This design was run with modified .lib files in place of the original ASAP7 PDK's. Gate delays, capacitances and power were changed (see the excerpt below), so these are not the results of the original ASAP7. The PDK's .lef, .gds and wire RC files are unchanged.

**config.mk**
```make
export PLATFORM = asap7
export DESIGN_NAME = caliptra_apb_requester_flat
export DESIGN_NICKNAME = d
export VERILOG_FILES = /design/src/rtl/caliptra_apb_requester_if.sv /design/src/rtl/caliptra_apb_requester.sv /design/src/flat_wrapper.sv
export SDC_FILE = /design/constraint.sdc
export NUM_CORES = 1
export LEC_CHECK = 0
export ABC_AREA = 1
export BC_NLDM_LIB_FILES = /design/modified/asap7sc7p5t_AO_RVT_FF_nldm_211120.lib /design/modified/asap7sc7p5t_INVBUF_RVT_FF_nldm_220122.lib /design/modified/asap7sc7p5t_OA_RVT_FF_nldm_211120.lib /design/modified/asap7sc7p5t_SIMPLE_RVT_FF_nldm_211120.lib /design/modified/asap7sc7p5t_SEQ_RVT_FF_nldm_220123.lib
export BUFFER_PORTS_ARGS = -buffer_cell BUFx2_ASAP7_75t_R
export CAP_MARGIN = 20
export CORE_MARGIN = 1
export CORE_UTILIZATION = 51
export CORNER = BC
export CTS_CLUSTER_SIZE = 10
export DETAILED_ROUTE_END_ITERATION = 6
export PLACE_DENSITY_LB_ADDON = 0.3
export SLEW_MARGIN = 10
export SYNTH_ARGS = -nofsm -noshare
export SYNTH_HDL_FRONTEND = slang
export SYNTH_SLANG_ARGS = --single-unit
```
**constraint.sdc**
```tcl
# times in ps, capacitances in fF
create_clock -name core_clk -period 190 [get_ports core_clk]
set_clock_uncertainty 15 [all_clocks]
set_input_delay 0 -clock core_clk [delete_from_list [all_inputs] [get_ports core_clk]]
set_output_delay 0 -clock core_clk [all_outputs]
set_load 2 [all_outputs]
```
**src/rtl/caliptra_apb_requester_if.sv**
```systemverilog
// Request/response channel plus APB4 bus seen by the requester.
// master = requester side, slave = client/completer side.
interface caliptra_apb_requester_if #(
  parameter int ADDR_WIDTH = 32,
  parameter int DATA_WIDTH = 32
);
  localparam int SW = DATA_WIDTH / 8;

  logic                  req_valid;
  logic                  req_ready;
  logic                  req_write;
  logic [ADDR_WIDTH-1:0] req_addr;
  logic [DATA_WIDTH-1:0] req_wdata;
  logic [SW-1:0]         req_strb;
  logic [2:0]            req_prot;
  logic                  rsp_valid;
  logic                  rsp_ready;
  logic [DATA_WIDTH-1:0] rsp_rdata;
  logic                  rsp_slverr;
  logic                  rsp_timeout;
  logic                  PSEL;
  logic                  PENABLE;
  logic                  PWRITE;
  logic [ADDR_WIDTH-1:0] PADDR;
  logic [2:0]            PPROT;
  logic [DATA_WIDTH-1:0] PWDATA;
  logic [SW-1:0]         PSTRB;
  logic [DATA_WIDTH-1:0] PRDATA;
  logic                  PREADY;
  logic                  PSLVERR;

  modport master (
    input  req_valid, req_write, req_addr, req_wdata,
    input  req_strb, req_prot, rsp_ready,
    input  PRDATA, PREADY, PSLVERR,
    output req_ready, rsp_valid, rsp_rdata,
    output rsp_slverr, rsp_timeout,
    output PSEL, PENABLE, PWRITE, PADDR,
    output PPROT, PWDATA, PSTRB
  );

  modport slave (
    output req_valid, req_write, req_addr, req_wdata,
    output req_strb, req_prot, rsp_ready,
    output PRDATA, PREADY, PSLVERR,
    input  req_ready, rsp_valid, rsp_rdata,
    input  rsp_slverr, rsp_timeout,
    input  PSEL, PENABLE, PWRITE, PADDR,
    input  PPROT, PWDATA, PSTRB
  );
endinterface

```
**src/rtl/caliptra_apb_requester.sv**
```systemverilog
// Single-outstanding APB4 requester with wait-state timeout.
// All outputs come straight from registers.
module caliptra_apb_requester #(
  parameter int ADDR_WIDTH     = 32,
  parameter int DATA_WIDTH     = 32,
  parameter int TIMEOUT_CYCLES = 256
) (
  input logic core_clk,
  input logic rst,
  caliptra_apb_requester_if.master bus
);
  localparam int SW = DATA_WIDTH / 8;
  localparam int CW =
    (TIMEOUT_CYCLES > 0) ? $clog2(TIMEOUT_CYCLES + 1) : 1;
  localparam logic [CW-1:0] LIMIT =
    CW'((TIMEOUT_CYCLES > 0) ? TIMEOUT_CYCLES - 1 : 0);

  localparam logic [1:0] IDLE   = 2'd0;
  localparam logic [1:0] SETUP  = 2'd1;
  localparam logic [1:0] ACCESS = 2'd2;
  localparam logic [1:0] RESP   = 2'd3;

  logic [1:0]            state_q, state_d;
  logic [CW-1:0]         cnt_q, cnt_d;
  logic                  req_ready_q, req_ready_d;
  logic                  rsp_valid_q, rsp_valid_d;
  logic [DATA_WIDTH-1:0] rsp_rdata_q, rsp_rdata_d;
  logic                  rsp_slverr_q, rsp_slverr_d;
  logic                  rsp_tmo_q, rsp_tmo_d;
  logic                  psel_q, psel_d;
  logic                  penable_q, penable_d;
  logic                  pwrite_q, pwrite_d;
  logic [ADDR_WIDTH-1:0] paddr_q, paddr_d;
  logic [2:0]            pprot_q, pprot_d;
  logic [DATA_WIDTH-1:0] pwdata_q, pwdata_d;
  logic [SW-1:0]         pstrb_q, pstrb_d;
  logic                  done;
  logic                  tmo_hit;

  assign done    = psel_q && penable_q && bus.PREADY;
  // The count-th stalled cycle is the last one; PREADY still wins on it.
  assign tmo_hit = (TIMEOUT_CYCLES > 0) && (cnt_q == LIMIT);

  always_comb begin
    state_d      = state_q;
    cnt_d        = cnt_q;
    rsp_valid_d  = rsp_valid_q;
    rsp_rdata_d  = rsp_rdata_q;
    rsp_slverr_d = rsp_slverr_q;
    rsp_tmo_d    = rsp_tmo_q;
    psel_d       = psel_q;
    penable_d    = penable_q;
    pwrite_d     = pwrite_q;
    paddr_d      = paddr_q;
    pprot_d      = pprot_q;
    pwdata_d     = pwdata_q;
    pstrb_d      = pstrb_q;
    unique case (state_q)
      IDLE: begin
        if (bus.req_valid && req_ready_q) begin
          state_d  = SETUP;
          cnt_d    = '0;
          psel_d   = 1'b1;
          pwrite_d = bus.req_write;
          paddr_d  = {bus.req_addr[ADDR_WIDTH-1:2], 2'b00};
          pprot_d  = bus.req_prot;
          pwdata_d = bus.req_wdata;
          pstrb_d  = bus.req_write ? bus.req_strb : '0;
        end
      end
      SETUP: begin
        state_d   = ACCESS;
        penable_d = 1'b1;
      end
      ACCESS: begin
        if (done) begin
          state_d      = RESP;
          psel_d       = 1'b0;
          penable_d    = 1'b0;
          rsp_valid_d  = 1'b1;
          rsp_rdata_d  = pwrite_q ? '0 : bus.PRDATA;
          rsp_slverr_d = bus.PSLVERR;
          rsp_tmo_d    = 1'b0;
        end else if (tmo_hit) begin
          state_d      = RESP;
          psel_d       = 1'b0;
          penable_d    = 1'b0;
          rsp_valid_d  = 1'b1;
          rsp_rdata_d  = '0;
          rsp_slverr_d = 1'b1;
          rsp_tmo_d    = 1'b1;
        end else if (cnt_q != {CW{1'b1}}) begin
          cnt_d = cnt_q + CW'(1);
        end
      end
      RESP: begin
        if (bus.rsp_ready) begin
          state_d     = IDLE;
          rsp_valid_d = 1'b0;
        end
      end
      default: state_d = IDLE;
    endcase
    req_ready_d = (state_d == IDLE);
  end

  always_ff @(posedge core_clk) begin
    if (rst) begin
      state_q      <= IDLE;
      cnt_q        <= '0;
      req_ready_q  <= 1'b0;
      rsp_valid_q  <= 1'b0;
      rsp_rdata_q  <= '0;
      rsp_slverr_q <= 1'b0;
      rsp_tmo_q    <= 1'b0;
      psel_q       <= 1'b0;
      penable_q    <= 1'b0;
      pwrite_q     <= 1'b0;
      paddr_q      <= '0;
      pprot_q      <= '0;
      pwdata_q     <= '0;
      pstrb_q      <= '0;
    end else begin
      state_q      <= state_d;
      cnt_q        <= cnt_d;
      req_ready_q  <= req_ready_d;
      rsp_valid_q  <= rsp_valid_d;
      rsp_rdata_q  <= rsp_rdata_d;
      rsp_slverr_q <= rsp_slverr_d;
      rsp_tmo_q    <= rsp_tmo_d;
      psel_q       <= psel_d;
      penable_q    <= penable_d;
      pwrite_q     <= pwrite_d;
      paddr_q      <= paddr_d;
      pprot_q      <= pprot_d;
      pwdata_q     <= pwdata_d;
      pstrb_q      <= pstrb_d;
    end
  end

  assign bus.req_ready   = req_ready_q;
  assign bus.rsp_valid   = rsp_valid_q;
  assign bus.rsp_rdata   = rsp_rdata_q;
  assign bus.rsp_slverr  = rsp_slverr_q;
  assign bus.rsp_timeout = rsp_tmo_q;
  assign bus.PSEL        = psel_q;
  assign bus.PENABLE     = penable_q;
  assign bus.PWRITE      = pwrite_q;
  assign bus.PADDR       = paddr_q;
  assign bus.PPROT       = pprot_q;
  assign bus.PWDATA      = pwdata_q;
  assign bus.PSTRB       = pstrb_q;
endmodule

```
**src/flat_wrapper.sv**
```systemverilog
// flat-port wrapper written by rule: the top's interface ports become plain ports
module caliptra_apb_requester_flat 
#(
  parameter int ADDR_WIDTH     = 32,
  parameter int DATA_WIDTH     = 32,
  parameter int TIMEOUT_CYCLES = 256
)
  (core_clk, rst, bus_req_valid, bus_req_write, bus_req_addr, bus_req_wdata, bus_req_strb, bus_req_prot, bus_rsp_ready, bus_PRDATA, bus_PREADY, bus_PSLVERR, bus_req_ready, bus_rsp_valid, bus_rsp_rdata, bus_rsp_slverr, bus_rsp_timeout, bus_PSEL, bus_PENABLE, bus_PWRITE, bus_PADDR, bus_PPROT, bus_PWDATA, bus_PSTRB);
  caliptra_apb_requester_if #(.ADDR_WIDTH(ADDR_WIDTH), .DATA_WIDTH(DATA_WIDTH)) bus_i ();
  input logic core_clk;
  input logic rst;
  input wire logic [$bits(bus_i.req_valid)-1:0] bus_req_valid;
  input wire logic [$bits(bus_i.req_write)-1:0] bus_req_write;
  input wire logic [$bits(bus_i.req_addr)-1:0] bus_req_addr;
  input wire logic [$bits(bus_i.req_wdata)-1:0] bus_req_wdata;
  input wire logic [$bits(bus_i.req_strb)-1:0] bus_req_strb;
  input wire logic [$bits(bus_i.req_prot)-1:0] bus_req_prot;
  input wire logic [$bits(bus_i.rsp_ready)-1:0] bus_rsp_ready;
  input wire logic [$bits(bus_i.PRDATA)-1:0] bus_PRDATA;
  input wire logic [$bits(bus_i.PREADY)-1:0] bus_PREADY;
  input wire logic [$bits(bus_i.PSLVERR)-1:0] bus_PSLVERR;
  output wire logic [$bits(bus_i.req_ready)-1:0] bus_req_ready;
  output wire logic [$bits(bus_i.rsp_valid)-1:0] bus_rsp_valid;
  output wire logic [$bits(bus_i.rsp_rdata)-1:0] bus_rsp_rdata;
  output wire logic [$bits(bus_i.rsp_slverr)-1:0] bus_rsp_slverr;
  output wire logic [$bits(bus_i.rsp_timeout)-1:0] bus_rsp_timeout;
  output wire logic [$bits(bus_i.PSEL)-1:0] bus_PSEL;
  output wire logic [$bits(bus_i.PENABLE)-1:0] bus_PENABLE;
  output wire logic [$bits(bus_i.PWRITE)-1:0] bus_PWRITE;
  output wire logic [$bits(bus_i.PADDR)-1:0] bus_PADDR;
  output wire logic [$bits(bus_i.PPROT)-1:0] bus_PPROT;
  output wire logic [$bits(bus_i.PWDATA)-1:0] bus_PWDATA;
  output wire logic [$bits(bus_i.PSTRB)-1:0] bus_PSTRB;
  assign bus_i.req_valid = bus_req_valid;
  assign bus_i.req_write = bus_req_write;
  assign bus_i.req_addr = bus_req_addr;
  assign bus_i.req_wdata = bus_req_wdata;
  assign bus_i.req_strb = bus_req_strb;
  assign bus_i.req_prot = bus_req_prot;
  assign bus_i.rsp_ready = bus_rsp_ready;
  assign bus_i.PRDATA = bus_PRDATA;
  assign bus_i.PREADY = bus_PREADY;
  assign bus_i.PSLVERR = bus_PSLVERR;
  assign bus_req_ready = bus_i.req_ready;
  assign bus_rsp_valid = bus_i.rsp_valid;
  assign bus_rsp_rdata = bus_i.rsp_rdata;
  assign bus_rsp_slverr = bus_i.rsp_slverr;
  assign bus_rsp_timeout = bus_i.rsp_timeout;
  assign bus_PSEL = bus_i.PSEL;
  assign bus_PENABLE = bus_i.PENABLE;
  assign bus_PWRITE = bus_i.PWRITE;
  assign bus_PADDR = bus_i.PADDR;
  assign bus_PPROT = bus_i.PPROT;
  assign bus_PWDATA = bus_i.PWDATA;
  assign bus_PSTRB = bus_i.PSTRB;
  caliptra_apb_requester #(.ADDR_WIDTH(ADDR_WIDTH), .DATA_WIDTH(DATA_WIDTH), .TIMEOUT_CYCLES(TIMEOUT_CYCLES)) u_core (.core_clk(core_clk), .rst(rst), .bus(bus_i));
endmodule
```
**asap7_excerpts/config.mk**
```make
# From asap7/config.mk (excerpt)
# The design's config.mk overrides what is set with ?=.
export DONT_USE_CELLS          = *x1p*_ASAP7* *xp*_ASAP7*
export DONT_USE_CELLS          += SDF* ICG*
export IO_PLACER_H             ?= M4
export IO_PLACER_V             ?= M5
export PLACE_DENSITY ?= 0.60
export MIN_ROUTING_LAYER       ?= M2
export MIN_CLK_ROUTING_LAYER   ?= M4
export MAX_ROUTING_LAYER       ?= M7
```
**asap7_excerpts/tech.lef**
```lef
# From asap7/lef/asap7_tech_1x_201209.lef (excerpt)
LAYER M2
  TYPE ROUTING ;
  DIRECTION HORIZONTAL ;
  WIDTH 0.018 ;
  PITCH 0.045 0.036 ;
END M2
LAYER M3
  TYPE ROUTING ;
  DIRECTION VERTICAL ;
  PITCH 0.036 ;
  WIDTH 0.018 ;
END M3
LAYER M4
  TYPE ROUTING ;
  DIRECTION HORIZONTAL ;
  PITCH 0.048 ;
  WIDTH 0.024 ;
END M4
LAYER M5
  TYPE ROUTING ;
  DIRECTION VERTICAL ;
  PITCH 0.048 ;
  WIDTH 0.024 ;
END M5
LAYER M6
  TYPE ROUTING ;
  DIRECTION HORIZONTAL ;
  PITCH 0.064 ;
  WIDTH 0.032 ;
END M6
LAYER M7
  TYPE ROUTING ;
  DIRECTION VERTICAL ;
  PITCH 0.064 ;
  WIDTH 0.032 ;
  TYPE ROUTING ;
  DIRECTION VERTICAL ;
END M7
# From asap7/lef/asap7sc7p5t_28_R_1x_220121a.lef (excerpt)
SITE asap7sc7p5t
  CLASS CORE ;
  SIZE 0.054 BY 0.270 ;
END asap7sc7p5t
```
**asap7_excerpts/setRC.tcl**
```tcl
# From asap7/setRC.tcl (excerpt)
# kohm/um and fF/um, for estimates until the routed wires are extracted.
set_layer_rc -layer M2 -resistance 4.62311E-02 -capacitance 1.84542E-01
set_layer_rc -layer M3 -resistance 3.63251E-02 -capacitance 1.53955E-01
set_layer_rc -layer M4 -resistance 2.03083E-02 -capacitance 1.89434E-01
set_layer_rc -layer M5 -resistance 1.93005E-02 -capacitance 1.71593E-01
set_layer_rc -layer M6 -resistance 1.18619E-02 -capacitance 1.76146E-01
set_layer_rc -layer M7 -resistance 1.25311E-02 -capacitance 1.47030E-01
set_wire_rc -signal -resistance 3.23151E-02 -capacitance 1.73323E-01
set_wire_rc -clock -resistance 5.13971E-02 -capacitance 1.44549E-01
```
**asap7_excerpts/modified/cells.lib**
```liberty
/* modified .lib: these are not the original PDK's values */
/* Excerpt of the modified library that the flow read. It holds, for a selection of cell families,
   the type with the most instances after synthesis of run 1. It also covers part of the worst setup
   path after synthesis of run 1. Some of that path's arcs have their delay table, with only the
   index points near the path's slews and loads. The other tables are samples, cut to their first
   index points. All files have the units and conditions of the first. Other cells, attributes and
   tables are omitted. */
/* /design/modified/asap7sc7p5t_AO_RVT_FF_nldm_211120.lib (modified) */
library (asap7sc7p5t_AO_RVT_FF_nldm_211120) {
  delay_model : table_lookup;
  capacitive_load_unit (1,ff);
  leakage_power_unit : "1pW";
  time_unit : "1ps";
  voltage_unit : "1V";
  nom_voltage : 0.77;
  lu_table_template (delay_template_7x7_x1) {
    variable_1 : input_net_transition;
    variable_2 : total_output_net_capacitance;
  }
  cell (AO21x1_ASAP7_75t_R) {
    area : 0.08748;
    pin (Y) {
      direction : output;
      function : "(A1 * A2) + (B)";
      timing () {
        related_pin : "A1";
        timing_sense : positive_unate;
        timing_type : combinational;
        cell_fall (delay_template_7x7_x1) {
          index_1 ("5, 10");
          index_2 ("1.44, 2.88");
          values ( \
            "15.1258, 18.6062", \
            "16.4977, 19.9826" \
          );
        }
      }
    }
    pin (A1) {
      direction : input;
      capacitance : 0.675809;
      rise_capacitance : 0.675809;
      fall_capacitance : 0.666641;
    }
    pin (A2) {
      direction : input;
      capacitance : 0.691249;
      rise_capacitance : 0.691249;
      fall_capacitance : 0.691061;
    }
    pin (B) {
      direction : input;
      capacitance : 0.691565;
      rise_capacitance : 0.683232;
      fall_capacitance : 0.691565;
    }
  }
  cell (AOI22x1_ASAP7_75t_R) {
    area : 0.1458;
    leakage_power () {
      value : 244.179;
    }
    pin (Y) {
      direction : output;
      function : "(!A1 * !B1) + (!A1 * !B2) + (!A2 * !B1) + (!A2 * !B2)";
    }
    pin (A1) {
      direction : input;
      capacitance : 1.30681;
      rise_capacitance : 1.30681;
      fall_capacitance : 1.28829;
    }
    pin (A2) {
      direction : input;
      capacitance : 1.45511;
      rise_capacitance : 1.45511;
      fall_capacitance : 1.45464;
    }
    pin (B1) {
      direction : input;
      capacitance : 1.20248;
      rise_capacitance : 1.20168;
      fall_capacitance : 1.20248;
    }
    pin (B2) {
      direction : input;
      capacitance : 1.36093;
      rise_capacitance : 1.34501;
      fall_capacitance : 1.36093;
    }
  }
}
/* /design/modified/asap7sc7p5t_INVBUF_RVT_FF_nldm_220122.lib (modified) */
library (asap7sc7p5t_INVBUF_RVT_FF_nldm_211120) {
  lu_table_template (delay_template_7x7_x1) {
    variable_1 : input_net_transition;
    variable_2 : total_output_net_capacitance;
  }
  power_lut_template (power_template_7x7_x1) {
    variable_1 : input_transition_time;
    variable_2 : total_output_net_capacitance;
  }
  cell (BUFx12f_ASAP7_75t_R) {
    area : 0.26244;
    pin (Y) {
      direction : output;
      function : "A";
      timing () {
        related_pin : "A";
        timing_sense : positive_unate;
        timing_type : combinational;
        cell_fall (delay_template_7x7_x1) {
          index_1 ("5, 10");
          index_2 ("11.52, 23.04");
          values ( \
            "8.81931, 10.6555", \
            "9.82989, 11.68" \
          );
        }
      }
    }
    pin (A) {
      direction : input;
      capacitance : 2.78387;
      rise_capacitance : 2.78387;
      fall_capacitance : 2.77869;
    }
  }
  cell (BUFx2_ASAP7_75t_R) {
    area : 0.0729;
    leakage_power () {
      value : 166.129;
    }
    pin (Y) {
      direction : output;
      function : "A";
    }
    pin (A) {
      direction : input;
      capacitance : 0.617435;
      rise_capacitance : 0.617435;
      fall_capacitance : 0.617075;
    }
  }
  cell (INVx1_ASAP7_75t_R) {
    area : 0.04374;
    leakage_power () {
      value : 74.6911;
    }
    pin (Y) {
      direction : output;
      function : "!A";
      internal_power () {
        related_pin : "A";
        rise_power (power_template_7x7_x1) {
          index_1 ("5, 10, 20");
          index_2 ("0.72, 1.44, 2.88");
          values ( \
            "0.106158, 0.109332, 0.111938", \
            "0.102211, 0.104122, 0.106056", \
            "0.10359, 0.104336, 0.104959" \
          );
        }
      }
    }
    pin (A) {
      direction : input;
      capacitance : 0.758925;
      rise_capacitance : 0.758883;
      fall_capacitance : 0.758925;
    }
  }
  cell (INVx4_ASAP7_75t_R) {
    area : 0.08748;
    pin (Y) {
      direction : output;
      function : "!A";
      timing () {
        related_pin : "A";
        timing_sense : negative_unate;
        timing_type : combinational;
        cell_fall (delay_template_7x7_x1) {
          index_1 ("10, 20, 40");
          index_2 ("5.76, 11.52");
          values ( \
            "4.30684, 6.20972", \
            "5.46941, 7.85395", \
            "6.99782, 10.1801" \
          );
        }
      }
    }
    pin (A) {
      direction : input;
      capacitance : 2.87856;
      rise_capacitance : 2.87856;
      fall_capacitance : 2.87447;
    }
  }
}
/* /design/modified/asap7sc7p5t_OA_RVT_FF_nldm_211120.lib (modified) */
library (asap7sc7p5t_OA_RVT_FF_nldm_211120) {
  lu_table_template (delay_template_7x7_x1) {
    variable_1 : input_net_transition;
    variable_2 : total_output_net_capacitance;
  }
  power_lut_template (power_template_7x7_x1) {
    variable_1 : input_transition_time;
    variable_2 : total_output_net_capacitance;
  }
  cell (OA21x2_ASAP7_75t_R) {
    area : 0.10206;
    leakage_power () {
      value : 293.615;
    }
    pin (Y) {
      direction : output;
      function : "(A1 * B) + (A2 * B)";
      timing () {
        related_pin : "A1";
        timing_sense : positive_unate;
        timing_type : combinational;
        cell_rise (delay_template_7x7_x1) {
          index_1 ("5, 10");
          index_2 ("1.44, 2.88, 5.76");
          values ( \
            "13.2553, 15.4, 19.0736", \
            "14.4939, 16.6391, 20.3099" \
          );
        }
      }
      internal_power () {
        related_pin : "B";
        when : "(!A1 * A2)";
        rise_power (power_template_7x7_x1) {
          index_1 ("5, 10, 20");
          index_2 ("1.44, 2.88");
          values ( \
            "0.212256, 0.222079", \
            "0.206488, 0.215659", \
            "0.201839, 0.208402" \
          );
        }
      }
    }
    pin (A1) {
      direction : input;
      capacitance : 0.853333;
      rise_capacitance : 0.841966;
      fall_capacitance : 0.853333;
    }
    pin (A2) {
      direction : input;
      capacitance : 0.894916;
      rise_capacitance : 0.894916;
      fall_capacitance : 0.894821;
    }
    pin (B) {
      direction : input;
      capacitance : 0.878123;
      rise_capacitance : 0.878123;
      fall_capacitance : 0.868368;
    }
  }
}
/* /design/modified/asap7sc7p5t_SIMPLE_RVT_FF_nldm_211120.lib (modified) */
library (asap7sc7p5t_SIMPLE_RVT_FF_nldm_250407) {
  lu_table_template (delay_template_7x7) {
    variable_1 : input_net_transition;
    variable_2 : total_output_net_capacitance;
  }
  cell (AND3x1_ASAP7_75t_R) {
    area : 0.08748;
    cell_leakage_power : 86.4063;
    leakage_power () {
      value : 86.4063;
    }
    pin (Y) {
      direction : output;
      function : "(A * B * C)";
      timing () {
        related_pin : "A";
        timing_sense : positive_unate;
        timing_type : combinational;
        cell_rise (delay_template_7x7) {
          index_1 ("5, 10, 20");
          index_2 ("0.72, 1.44, 2.88");
          values ( \
            "12.6672, 14.7259, 18.2413", \
            "13.677, 15.7243, 19.2343", \
            "15.6788, 17.7368, 21.2579" \
          );
        }
      }
    }
    pin (A) {
      direction : input;
      capacitance : 0.816653;
      rise_capacitance : 0.815527;
      fall_capacitance : 0.816653;
    }
    pin (B) {
      direction : input;
      capacitance : 0.765559;
      rise_capacitance : 0.765559;
      fall_capacitance : 0.751595;
    }
    pin (C) {
      direction : input;
      capacitance : 0.806771;
      rise_capacitance : 0.806771;
      fall_capacitance : 0.791848;
    }
  }
  cell (NAND2x1_ASAP7_75t_R) {
    area : 0.08748;
    cell_leakage_power : 155.539;
    leakage_power () {
      value : 155.539;
    }
    pin (Y) {
      direction : output;
      function : "(!A) + (!B)";
    }
    pin (A) {
      direction : input;
      capacitance : 1.41346;
      rise_capacitance : 1.41346;
      fall_capacitance : 1.36936;
    }
    pin (B) {
      direction : input;
      capacitance : 1.41552;
      rise_capacitance : 1.41341;
      fall_capacitance : 1.41552;
    }
  }
  cell (NAND2x2_ASAP7_75t_R) {
    area : 0.1458;
    pin (Y) {
      direction : output;
      function : "(!A) + (!B)";
      timing () {
        related_pin : "A";
        timing_sense : negative_unate;
        timing_type : combinational;
        cell_fall (delay_template_7x7) {
          index_1 ("10, 20, 40, 80");
          index_2 ("5.76, 11.52");
          values ( \
            "7.36573, 11.2485", \
            "8.52753, 12.5594", \
            "10.186, 14.7887", \
            "12.2919, 17.9505" \
          );
        }
      }
    }
    pin (A) {
      direction : input;
      capacitance : 2.74981;
      rise_capacitance : 2.74981;
      fall_capacitance : 2.66741;
    }
    pin (B) {
      direction : input;
      capacitance : 2.91051;
      rise_capacitance : 2.90551;
      fall_capacitance : 2.91051;
    }
  }
  cell (NOR2x1_ASAP7_75t_R) {
    area : 0.08748;
    cell_leakage_power : 82.1125;
    leakage_power () {
      value : 82.1125;
    }
    pin (Y) {
      direction : output;
      function : "(!A * !B)";
      timing () {
        related_pin : "B";
        timing_sense : negative_unate;
        timing_type : combinational;
        cell_rise (delay_template_7x7) {
          index_1 ("5, 10, 20, 40");
          index_2 ("0.72, 1.44, 2.88");
          values ( \
            "4.00194, 5.3167, 7.85247", \
            "4.925, 6.31817, 8.87462", \
            "6.10956, 7.97468, 10.9668", \
            "7.69656, 10.1209, 14.0279" \
          );
        }
      }
    }
    pin (A) {
      direction : input;
      capacitance : 1.56879;
      rise_capacitance : 1.51596;
      fall_capacitance : 1.56879;
    }
    pin (B) {
      direction : input;
      capacitance : 1.59003;
      rise_capacitance : 1.59003;
      fall_capacitance : 1.58721;
    }
  }
  cell (OR3x2_ASAP7_75t_R) {
    area : 0.10206;
    pin (Y) {
      direction : output;
      function : "(A) + (B) + (C)";
      timing () {
        related_pin : "A";
        timing_sense : positive_unate;
        timing_type : combinational;
        cell_fall (delay_template_7x7) {
          index_1 ("10, 20");
          index_2 ("5.76, 11.52");
          values ( \
            "19.9061, 24.9033", \
            "21.6933, 26.6852" \
          );
        }
      }
    }
    pin (A) {
      direction : input;
      capacitance : 0.765848;
      rise_capacitance : 0.765848;
      fall_capacitance : 0.764637;
    }
    pin (B) {
      direction : input;
      capacitance : 0.717367;
      rise_capacitance : 0.703512;
      fall_capacitance : 0.717367;
    }
    pin (C) {
      direction : input;
      capacitance : 0.752787;
      rise_capacitance : 0.737531;
      fall_capacitance : 0.752787;
    }
  }
  cell (OR4x1_ASAP7_75t_R) {
    area : 0.10206;
    cell_leakage_power : 174.823;
    leakage_power () {
      value : 174.823;
    }
    pin (Y) {
      direction : output;
      function : "(A) + (B) + (C) + (D)";
    }
    pin (A) {
      direction : input;
      capacitance : 0.768608;
      rise_capacitance : 0.768608;
      fall_capacitance : 0.766795;
    }
    pin (B) {
      direction : input;
      capacitance : 0.717965;
      rise_capacitance : 0.704508;
      fall_capacitance : 0.717965;
    }
    pin (C) {
      direction : input;
      capacitance : 0.716431;
      rise_capacitance : 0.701609;
      fall_capacitance : 0.716431;
    }
    pin (D) {
      direction : input;
      capacitance : 0.737618;
      rise_capacitance : 0.721504;
      fall_capacitance : 0.737618;
    }
  }
  cell (TIELOx1_ASAP7_75t_R) {
    area : 0.04374;
    cell_leakage_power : 2.64521;
    leakage_power () {
      value : 2.64521;
    }
    pin (L) {
      direction : output;
      function : "0";
    }
  }
  cell (XOR2x2_ASAP7_75t_R) {
    area : 0.16038;
    cell_leakage_power : 362.756;
    leakage_power () {
      value : 362.756;
    }
    pin (Y) {
      direction : output;
      function : "(A * !B) + (!A * B)";
      timing () {
        related_pin : "A";
        timing_sense : non_unate;
        timing_type : combinational;
        cell_rise (delay_template_7x7) {
          index_1 ("5, 10");
          index_2 ("1.44, 2.88");
          values ( \
            "14.7867, 16.4416", \
            "15.7259, 17.3835" \
          );
        }
      }
    }
    pin (A) {
      direction : input;
      capacitance : 1.39416;
      rise_capacitance : 1.28621;
      fall_capacitance : 1.39416;
    }
    pin (B) {
      direction : input;
      capacitance : 1.51444;
      rise_capacitance : 1.51444;
      fall_capacitance : 1.50528;
    }
  }
}
/* /design/modified/asap7sc7p5t_SEQ_RVT_FF_nldm_220123.lib (modified) */
library (asap7sc7p5t_SEQ_RVT_FF_nldm_220123) {
  lu_table_template (delay_template_7x7) {
    variable_1 : input_net_transition;
    variable_2 : total_output_net_capacitance;
  }
  power_lut_template (passive_power_template_7x1) {
    variable_1 : input_transition_time;
  }
  cell (DFFHQNx1_ASAP7_75t_R) {
    area : 0.2916;
    leakage_power () {
      value : 280.298;
    }
    pin (QN) {
      direction : output;
      function : "IQN";
      timing () {
        related_pin : "CLK";
        timing_sense : non_unate;
        timing_type : rising_edge;
        cell_fall (delay_template_7x7) {
          index_1 ("5, 10");
          index_2 ("5.76, 11.52, 23.04");
          values ( \
            "37.3149, 48.2503, 68.4208", \
            "38.446, 49.3705, 69.553" \
          );
        }
      }
    }
    pin (CLK) {
      direction : input;
      capacitance : 0.54811;
      rise_capacitance : 0.543321;
      fall_capacitance : 0.54811;
      internal_power () {
        when : "(!D * !QN)";
        fall_power (passive_power_template_7x1) {
          index_1 ("5, 10, 20");
          values ( \
            "0.481759, 0.47787, 0.474409" \
          );
        }
      }
    }
    pin (D) {
      direction : input;
      capacitance : 0.652417;
      rise_capacitance : 0.652417;
      fall_capacitance : 0.650219;
    }
    ff (IQN,IQNN) {
      clocked_on : "CLK";
      next_state : "!D";
    }
  }
}
```
(results with the modified .lib)
# Word-level counts from Yosys, hierarchy flattened
# Index checks and enable logic that the tools add are counted.
[totals]
word_cells = 66
ram_bits = 0
rom_bits = 0
in_bits = 110
output_inout_bits = 110
regBits = 119
memories = 0
latchBits = 0
[classes]
n_mux = 25
n_shift = 0
bitwise = 0
n_mul = 0
n_lt_le_gt_ge = 0
n_reduce_logical = 15
add_sub_neg = 1
n_eq_ne = 11
div_mod_pow = 0
[ops]
columns = ["operator", "count"]
rows = [
  ["2-to-1 mux 32 bit", 3],
  ["2-to-1 mux 9 bit", 4],
  ["one-hot mux 9 bit (2 select lines)", 1],
  ["adder 9 x 1 -> 9 bit, second input constant", 1],
  ["equality test 9 x 8 -> 1 bit, second input constant", 1],
  ["!= test 9 bit, second input constant", 1],
  ["2-to-1 mux 1 bit", 8],
  ["2-to-1 mux 2 bit", 4],
  ["one-hot mux 2 bit (4 select lines)", 1],
  ["nonzero test 2 bit", 4],
  ["!= test 2 bit, second input constant", 3],
  ["one-hot mux 1 bit (2 select lines)", 3],
  ["AND reduction 2 bit", 3],
  ["AND reduction 3 bit", 2],
  ["AND reduction 5 bit", 1],
  ["equality test 2 bit, second input constant", 2],
  ["logical NOT 2 bit", 2],
  ["2-to-1 mux 4 bit", 1],
  ["!= test 2 x 1 -> 1 bit, second input constant", 2],
  ["logical AND 1 bit", 3],
  ["!= test 3 x 1 -> 1 bit, second input constant", 1],
  ["equality test 2 x 1 -> 1 bit, second input constant", 1],
]

# Depth between registers and ports, before layout
# Gate-level depths: netlist of run 1.
[depth]
word_depth = 5
mapped_depth = 9
depth_no_buf = 8

# Worst setup path before layout of run 1
# Ideal clock, no wire load.
[synth_path]
path_kind = "reg-to-reg"
startpoint = "reg u_core.cnt_q[0]"
endpoint = "reg u_core.rsp_rdata_q[1] (netlist: u_core.bus.rsp_rdata[1])"
required_time_ps = 163.9
path_stages_with_launch = 9
n_path_buf = 1
period_less_slack_ps = 160.8
setup_ps = 11.1
path_slack_ps = 29.2
arrival_time_ps = 134.7
cell_sequence = "DFFHQNx1 NOR2x2 NAND2x2 OR3x2 NAND2x2 INVx4 BUFx12f AO21x1 NOR2x1"
[synth_between]
elab_chain_cells = 3
[synth_rtl]
columns = ["element", "line_no", "rtl"]
rows = [
  ["start: declaration", "caliptra_apb_requester.sv:24", "logic [CW-1:0] cnt_q, cnt_d;"],
  ["start signal: assignment", "caliptra_apb_requester.sv:125", "cnt_q <= cnt_d;"],
  ["equality test 9 x 8 -> 1 bit", "caliptra_apb_requester.sv:42", "assign tmo_hit = (TIMEOUT_CYCLES > 0) && (cnt_q == LIMIT);"],
  ["nonzero test 2 bit (no source line)", "-", ""],
  ["AND reduction 2 bit (no source line)", "-", ""],
  ["end signal: assignment", "caliptra_apb_requester.sv:128", "rsp_rdata_q <= rsp_rdata_d;"],
  ["end: declaration", "caliptra_apb_requester.sv:27", "logic [DATA_WIDTH-1:0] rsp_rdata_q, rsp_rdata_d;"],
]
# No other way between the ends.
# A chain may end at the register's enable or synchronous reset.

# Worst setup path after layout of run 1
[layout_path]
startpoint = "reg u_core.cnt_q[3]"
endpoint = "reg u_core.rsp_rdata_q[0] (netlist: u_core.bus.rsp_rdata[0])"
# The elaborated chain is that of the path after synthesis.

# Cells and area after synthesis of run 1, for the excerpt's cell types
[synth_cells_by_type]
columns = ["cell", "count", "area_um2"]
rows = [
  ["OA21x2", 159, 16.228],
  ["INVx1", 132, 5.774],
  ["DFFHQNx1", 119, 34.700],
  ["BUFx2", 31, 2.260],
  ["NOR2x1", 30, 2.624],
  ["NAND2x1", 15, 1.312],
  ["AOI22x1", 14, 2.041],
  ["AND3x1", 14, 1.225],
  ["OR4x1", 9, 0.919],
  ["AO21x1", 9, 0.787],
  ["XOR2x2", 4, 0.642],
  ["NAND2x2", 3, 0.437],
  ["BUFx12f", 1, 0.262],
  ["OR3x2", 1, 0.102],
  ["INVx4", 1, 0.087],
  ["TIELOx1", 1, 0.044],
  ["types not in the excerpt (15)", 52, 6.182],
  ["all cells", 595, 75.626],
]

# Worst setup path after synthesis of run 1, arc by arc
# Ideal clock, no wire load.
[synth_launch]
path_kind = "reg-to-reg"
launch_clk_at_ps = 0.0
[synth_arcs]
columns = ["cell", "arc", "edge_in_out", "in_slew_ps", "fanout", "load_cap_fF", "arc_delay_ps"]
rows = [
  ["DFFHQNx1", "CLK->QN", "rise->fall", 0.0, 4, 6.53, 37.7],
  ["NOR2x2", "A->Y", "fall->rise", 30.9, 6, 8.83, 15.0],
  ["NAND2x2", "A->Y", "rise->fall", 21.8, 6, 5.98, 8.8],
  ["OR3x2", "A->Y", "fall->fall", 12.0, 2, 6.70, 21.1],
  ["NAND2x2", "B->Y", "fall->rise", 14.7, 9, 10.10, 14.2],
  ["INVx4", "A->Y", "rise->fall", 23.8, 10, 9.61, 7.5],
  ["BUFx12f", "A->Y", "fall->fall", 9.5, 10, 12.46, 9.9],
  ["AO21x1", "A1->Y", "fall->fall", 6.2, 1, 1.59, 15.8],
  ["NOR2x1", "B->Y", "fall->rise", 10.4, 1, 0.65, 4.8],
]
[synth_path_end]
arrival_time_ps = 134.7
required_time_ps = 163.9
path_slack_ps = 29.2

(results with the modified .lib)
==> results of run 1 <==
[cells in the mapped netlist (2+ instances only)]
cell,count,share of area (%)
INVx2,3,0.23
INVx1,132,7.6
AND3x1,14,1.6
OR4x1,9,1.2
OA211x2,2,0.31
BUFx6f,3,0.58
AOI21x1,13,2.0
NAND2x2,3,0.58
DFFHQNx1,119,46
AND2x2,2,0.23
XOR2x2,4,0.85
NOR2x1,30,3.5
NOR2x2,5,0.96
NAND3x1,2,0.42
NAND2x1,15,1.7
AOI22x1,14,2.7
OA21x2,159,21
BUFx3,3,0.35
BUFx2,31,3.0
AND4x1,2,0.27
AO32x1,4,0.62
OAI21x1,9,1.4
AO21x1,9,1.0
[layout by cell type (no fill, tap or decap), types with 2 or more instances in the layout]
master	instances
BUFx4f	5
OA21x2	159
AOI22x1	14
BUFx10	16
OA211x2	2
OAI21x1	9
INVx2	6
AND2x2	2
OR4x1	9
DFFHQNx1	118
AND4x1	2
XOR2x2	4
BUFx2	625
BUFx6f	4
AND3x1	14
NOR2x2	5
NAND3x1	2
AO21x1	9
AO32x1	4
AOI21x1	13
TIELOx1	2
NAND2x2	3
NOR2x1	30
NAND2x1	15
BUFx3	9
BUFx16f	3
INVx1	132
[sequential cells by signal (all words and copies together), names as in the netlist]
register	cells
u_core.bus.PWDATA	32
u_core.bus.rsp_rdata	32
u_core.bus.PADDR	30
u_core.cnt_q	9
u_core.bus.PSTRB	4
u_core.bus.PPROT	3
u_core.state_q	2
u_core.bus.PENABLE	1
u_core.bus.PSEL	1
u_core.bus.PWRITE	1
u_core.bus.req_ready	1
u_core.bus.rsp_slverr	1
u_core.bus.rsp_timeout	1
u_core.bus.rsp_valid	1
[worst max path at each step]
stage / slack [ps] / start / endpoint
after floorplan: 29 / u_core.cnt_q[0] / u_core.bus.rsp_rdata[1]
after global placement: 18 / u_core.cnt_q[3] / u_core.bus.rsp_rdata[1]
after detailed placement: 16 / u_core.cnt_q[3] / u_core.bus.rsp_rdata[0]
after CTS: 10 / u_core.state_q[1] / u_core.bus.rsp_rdata[0]
after global routing: -1 / u_core.cnt_q[3] / u_core.bus.rsp_rdata[28]
final: 2 / u_core.cnt_q[3] / u_core.bus.rsp_rdata[0]
[per-layer routing]
layer	track usage, %	vias to the layer above	routed length [um]
M7	0	-	0
M6	0	0	0
M5	5.13	4	193
M4	5.58	200	466
M3	24.7	1032	1530
M2	25.0	4480	884
M1	-	3130	-
[tightest hold or removal path: cells and delay by family]
kind	cells	cell delay, ps
AOI/OAI and AO/OA	1	7
and+or+nand+nor	1	5
buffers and inverters	3	22
[power by group through the flow]
stage	sequential, mW	clock [mW]	combinational (mW)
after global placement	0.718	0	0.391
after detailed placement	0.718	0	0.393
after CTS	0.707	1.10	0.472
after floorplan	0.716	0	0.270
after global routing	0.712	1.15	0.636
final	0.711	1.12	0.623
[area by class of cell]
cell class / count / area, um2 / share of cell area [%]
flip-flops and latches: 119 / 34.7 / 27.3
well taps: 88 / 2.57 / 2.02
tie cells: 2 / 0.0875 / 0.0688
clock inverters: 4 / 0.248 / 0.195
multi-input cells: 301 / 31.6 / 24.9
clock buffers: 28 / 5.13 / 4.04
repair buffers: 635 / 46.7 / 36.7
inverters: 136 / 6.04 / 4.75
[metrics by stage]
stage / worst slack [ps] / cell area (um2) / setup TNS [ps] / total power [mW]
6_report: 1.79 / 127 / 0 / 2.46
2_1_floorplan: 29.2 / 75.7 / 0 / 0.986
3_5_place_dp: 15.6 / 92.1 / 0 / 1.11
3_3_place_gp: 18.4 / 92.1 / 0 / 1.11
5_1_grt: -1.18 / 127 / -1.85 / 2.50
4_1_cts: 9.66 / 111 / 0 / 2.28
[what timing repair did]
action / in CTS / in global routing
endpoints found under the hold margin: 119 / 101
endpoints found under the setup margin: 0 / 1
resized for setup: 0 / 1
hold buffers: 185 / 222
[logic make-up after synthesis]
family / after synthesis
DFF: 119
AOI/OAI and AO/OA: 211
buffers and inverters: 174
xor gates and xnor gates: 4
other: 1
and+or+nand+nor: 86
==> results.sh, run 1 <==
export IMPL_clk_latency_ps=41
export IMPL_switchingPower_uw=772
export IMPL_hold_viol_final=90
export IMPL_cap_violations=0
export IMPL_post_dp_hpwl_um=1260
export IMPL_grt_pass1_vias=6657
export IMPL_swShare_pct=31.4
export IMPL_wire_per_inst_um=2.34
export IMPL_cp_cell_sequence="NOR2x2 -> NAND2x2 -> OR3x2 -> NAND2x2 -> INVx4 -> AO21x1 -> NOR2x1 -> BUFx2"
export IMPL_cts_buffer_depth=2
export IMPL_crit_slowest_cell="DFFHQNx1"
export IMPL_r2r_start="u_core.cnt_q[3]"
export IMPL_cts_buffers=17
export IMPL_synth_cell_types=31
export IMPL_seq_area_frac_synth_pct=45.9
export IMPL_clock_sinks=119
export IMPL_startpoint_type="register"
export IMPL_root_buffer="BUFx4"
export IMPL_ys_flop_type="DFFHQNx1"
export IMPL_max_slew_worst_pin_slew_ps=72.8
export IMPL_p_per_area_nw_per_um2=19300
export IMPL_rows=44
export IMPL_synthAdderAreaFrac_pct=0
export IMPL_dr_total_vias=8846
export IMPL_crit_fanout=37
export IMPL_power_frac_comb_pct=25.3
export IMPL_drtIter0Drc=203
export IMPL_hold_ws_ps=-29.0
export IMPL_gr_total_overflow=0
export IMPL_cts_htree_levels=4
export IMPL_p_int_mw=1.69
export IMPL_cts_setup_buffers=0
export IMPL_start_util_pct=52.4
export IMPL_grt_max_degree=44
export IMPL_fillers=340
export IMPL_drt_antenna_violating_nets=0
export IMPL_grtUsageTotal_pct=12.4
export IMPL_port_buffers=215
export IMPL_outcome="finished, violations left"
export IMPL_layout_area_overhead_vs_synth_pct=68.1
export IMPL_arrival_ps=204
export IMPL_final_nets=1322
export IMPL_avgSynthCellArea_um2=0.127
export IMPL_fp_dieW_um=14.2
export IMPL_r2r_end="u_core.bus.rsp_rdata[0]"
export IMPL_fp_dieArea_um2=201
export IMPL_cp_slowest_stage_delay_ps=39
export IMPL_final_core_util_pct=88.1
export IMPL_leakage_nw=167
export IMPL_syn_instance_count=595
export IMPL_holdCritStartpoint="bus_PRDATA[13]"
export IMPL_path_clk_slew_ps=8
export IMPL_yosys_area_share_xor_xnor_pct=0.848
export IMPL_yosysWarnings=1
export IMPL_cts_tree="done"
export IMPL_hold_path_cell_count=5
export IMPL_worst_path_buf_inv=2
export IMPL_reg2reg_depth=8
export IMPL_setup_violations=0
export IMPL_clock_fmax_mhz=5310
export IMPL_cpLargestDelayFamily="simple AND/OR/NAND/NOR gates"
export IMPL_grt_pass1_wl_um=3140
export IMPL_synth_compound_area_share_pct=29.7
export IMPL_end_kind="register"
export IMPL_hold_class="in -> reg"
export IMPL_slew_headroom_pct=77.2
export IMPL_critPathKind="reg -> reg"
export IMPL_min_to="u_core.bus.rsp_rdata[13]"
export IMPL_synth_seq_cells=119
export IMPL_final_layout_size_suffix_gt1_share_pct=69.4
export IMPL_r2r_setup_slack_ps=2
export IMPL_ir_drop_v=0.00700
export IMPL_place_congestion=0.586
export IMPL_finalCriticalPeriod_ps=188
export IMPL_timing_final_crit_share_pct=99.1
export IMPL_slew_violations=0
export IMPL_avgViaCountPerCell=6.74
export IMPL_cp_num_cells=8
export IMPL_clkPwrFrac_pct=45.7
export IMPL_synth_comb_area_leader="compound AO/OA/AOI/OAI gates"
export IMPL_p_seq_share_pct=28.9
export IMPL_async_reset_ff_share_pct=0
export IMPL_routed_wl_um=3070
export IMPL_cp_common_cell="NAND2x2"
export IMPL_antenna_cells=0
export IMPL_place_inst=874
export IMPL_drc=0
export IMPL_pin_count=220
export IMPL_firstDrtPassIters=4
export IMPL_syn_area_um2=75.6
export IMPL_stdcell_count=1313
export IMPL_die_y_um=14.2
export IMPL_required_ps=205
export IMPL_synth_simple_gate_area_share_pct=11.3
export IMPL_core_um2=144
export IMPL_violations="negative hold slack"
No activity file was read; power rests on OpenSTA's default activity.
==> run 2: changes to the inputs <==
Settings changed: ABC_AREA 1 to 0, PLACE_DENSITY_LB_ADDON 0.3 to 0.2.
(results with the modified .lib)
==> run 2 against run 1 <==
The run still ends with negative hold slack unresolved. Die area fell by 0.11%. Sequential cell count did not move. Cell count fell by 0.30%. First-iteration DRC count fell by 19%. Largest cell class unchanged.
==> results.sh, run 2 <==
export IMPL_drc=0
export IMPL_fp_dieW_um=14.2
export IMPL_ff_latch_area_um2=34.7
export IMPL_clock_sinks=119
export IMPL_cts_setup_buffers=0
export IMPL_yosysWarnings=1
export IMPL_antenna_cells=0
export IMPL_max_slew_worst_pin_slew_ps=77.3
export IMPL_synth_area_leaders="DFFHQNx1, OA211x2, OA21x2"
export IMPL_synth_seq_cells=119
export IMPL_cp_slowest_stage_delay_ps=36
export IMPL_final_nets=1319
export IMPL_outcome="finished, violations left"
export IMPL_path_clk_slew_ps=7
export IMPL_cts_htree_levels=4
export IMPL_fin_ws_ps=10.6
export IMPL_crit_slowest_cell="DFFHQNx1"
export IMPL_async_reset_ff_share_pct=0
export IMPL_ys_flop_type="DFFHQNx1"
export IMPL_wire_per_inst_um=1.99
export IMPL_busiest_layer="M2"
export IMPL_leakage_nw=184
export IMPL_synth_top_area_share_pct=45.9
export IMPL_design_area_um2=127
export IMPL_hold_viol_final=26
export IMPL_cts_buffers=17
export IMPL_drt_antenna_violating_nets=0
export IMPL_avgSynthCellArea_um2=0.126
export IMPL_final_cell_mix="BUFx2, INVx1, DFFHQNx1"
export IMPL_gr_total_overflow=0
export IMPL_cts_buffer_depth=2
export IMPL_layout_area_overhead_vs_synth_pct=67.7
export IMPL_grt_max_degree=57
export IMPL_setup_violations=0
export IMPL_fin_setup_tns_ps=0
export IMPL_clk_latency_ps=38
export IMPL_start_util_pct=52.6
export IMPL_syn_instance_count=598
export IMPL_final_core_util_pct=88.1
export IMPL_worst_path_buf_inv=2
export IMPL_violations="negative hold slack"
export IMPL_port_buffers=215
export IMPL_critPathKind="reg -> reg"
export IMPL_dr_total_vias=8240
export IMPL_cts_tree="done"
export IMPL_multi_input_area_um2=31.7
export IMPL_finalCriticalPeriod_ps=179
export IMPL_avgViaCountPerCell=6.29
export IMPL_rows=44
export IMPL_slew_violations=0
export IMPL_grt_pass1_vias=6717
export IMPL_synth_area_leader_cell="DFFHQNx1"
export IMPL_cpLargestDelayFamily="compound AO/OA/AOI/OAI gates"
export IMPL_drtIter0Drc=165
export IMPL_place_congestion=0.577
export IMPL_gr_usage_m3_pct=23.9
export IMPL_stdcell_count=1309
export IMPL_synth_cell_types=30
export IMPL_p_per_area_nw_per_um2=17800
export IMPL_grt_pass1_wl_um=3040
export IMPL_end_kind="register"
export IMPL_rsz0062_at_grt="no"
export IMPL_ir_drop_v=0.00751
export IMPL_final_layout_size_suffix_gt1_share_pct=75.5
export IMPL_place_ws_ps=27.3
export IMPL_pin_count=220
export IMPL_cap_violations=0
export IMPL_timing_final_crit_share_pct=94.4
export IMPL_placed_area_um2=92.2
export IMPL_crit_fanout=19
export IMPL_clock_fmax_mhz=5580
export IMPL_m2_usage_pct=24.0
export IMPL_hold_class="in -> reg"
export IMPL_required_ps=208
export IMPL_arrival_ps=197
export IMPL_cp_cell_sequence="OR5x1 -> OA33x2 -> BUFx6f -> OA21x2 -> OA21x2 -> BUFx2"
export IMPL_core_um2=144
export IMPL_die_y_um=14.2
export IMPL_fillers=483
export IMPL_cp_common_cell="OA21x2"
export IMPL_firstDrtPassIters=4
export IMPL_startpoint_type="register"
export IMPL_root_buffer="BUFx4"
export IMPL_final_common_cell="BUFx2"
export IMPL_post_dp_hpwl_um=1230
export IMPL_syn_area_um2=75.5
export IMPL_slew_headroom_pct=75.8
export IMPL_netlist_top_cells_count="INVx1, DFFHQNx1, OA21x2"
export IMPL_routed_wl_um=2610
export IMPL_place_inst=873
export IMPL_globalRoutem4Util_pct=4.53
export IMPL_seq_area_frac_synth_pct=45.9
export IMPL_grtUsageTotal_pct=11.9
export IMPL_fp_dieArea_um2=201
export IMPL_yosysMostFrequentCell="INVx1"
export IMPL_hold_ws_ps=-24.5
## run 2: cell count changes in the layout (fill, tap and decap cells not counted), sizes merged, moves of 16 or more
| cell | previous run | this run |
|---|---|---|
| OA21 | 159 | 71 |
| NAND2 | 18 | 2 |
| OR2 | 0 | 69 |
| OA211 | 2 | 70 |
| AND2 | 2 | 40 |
| NOR2 | 35 | 9 |
## run 2: worst paths after layout
path	slack, ps	end	depth (start not counted)	startpoint
max	11	u_core.bus.rsp_rdata[5]	6	u_core.cnt_q[5]
min	-24	u_core.bus.PADDR[8]	3	bus_req_addr[8]
max reg2reg	11	u_core.bus.rsp_rdata[5]	6	u_core.cnt_q[5]
min reg2reg	15	u_core.cnt_q[8]	2	u_core.cnt_q[8]
## run 2: per-stage QoR
step / power (mW) / hold WS [ps]
after floorplan: 0.932 / -4.72
after global placement: 1.05 / 3.50
after detailed placement: 1.05 / 4.26
after CTS: 2.12 / -26.8
after global routing: 2.30 / -26.3
final: 2.25 / -24.5
## run 2: timing repair
action / 4_1_cts / 5_1_grt
hold endpoints to repair: 118 / 99
gates resized for setup: 0 / 0
hold buffers: 185 / 220
## run 2: final cells by class
type	instances	area share (%)
clock buffer	24	3.56
clock inverter	7	0.345
inverter	126	4.35
multi-input combinational	308	25.0
sequential	119	27.4
tap	88	2.03
tie	2	0.0691
timing repair buffer	635	37.2
## run 2: power breakdown
| group | internal, mW | switching, mW | leakage [nW] | total, mW |
|---|---|---|---|---|
| sequential | 0.681 | 0.0219 | 36.2 | 0.703 |
| combinational | 0.279 | 0.239 | 139 | 0.518 |
| clock | 0.607 | 0.422 | 8.63 | 1.03 |
## run 2: kinds of logic (layout without fill, tap and decap cells)
kind of cell	Yosys count	count (layout)	share of synthesized area, %
other cells	1	2	0.0579
buf+inv	170	792	12.0
compound gates	160	160	24.6
flops	119	119	45.9
simple gates	148	148	17.4
## run 2: per-layer routing
metal,wire length [um],vias up
M2,773,4209
M5,131,2
M4,343,160
M7,1,-
M1,-,3147
M6,0,2
M3,1360,720
## run 2: worst register-to-register path: cells and delay by family (launching register included)
family                 cells  stage delay [ps]
AND/OR/NAND/NOR            1               28
flip-flops                 1               36
buffers and inverters      2               24
AO/OA/AOI/OAI              3               71
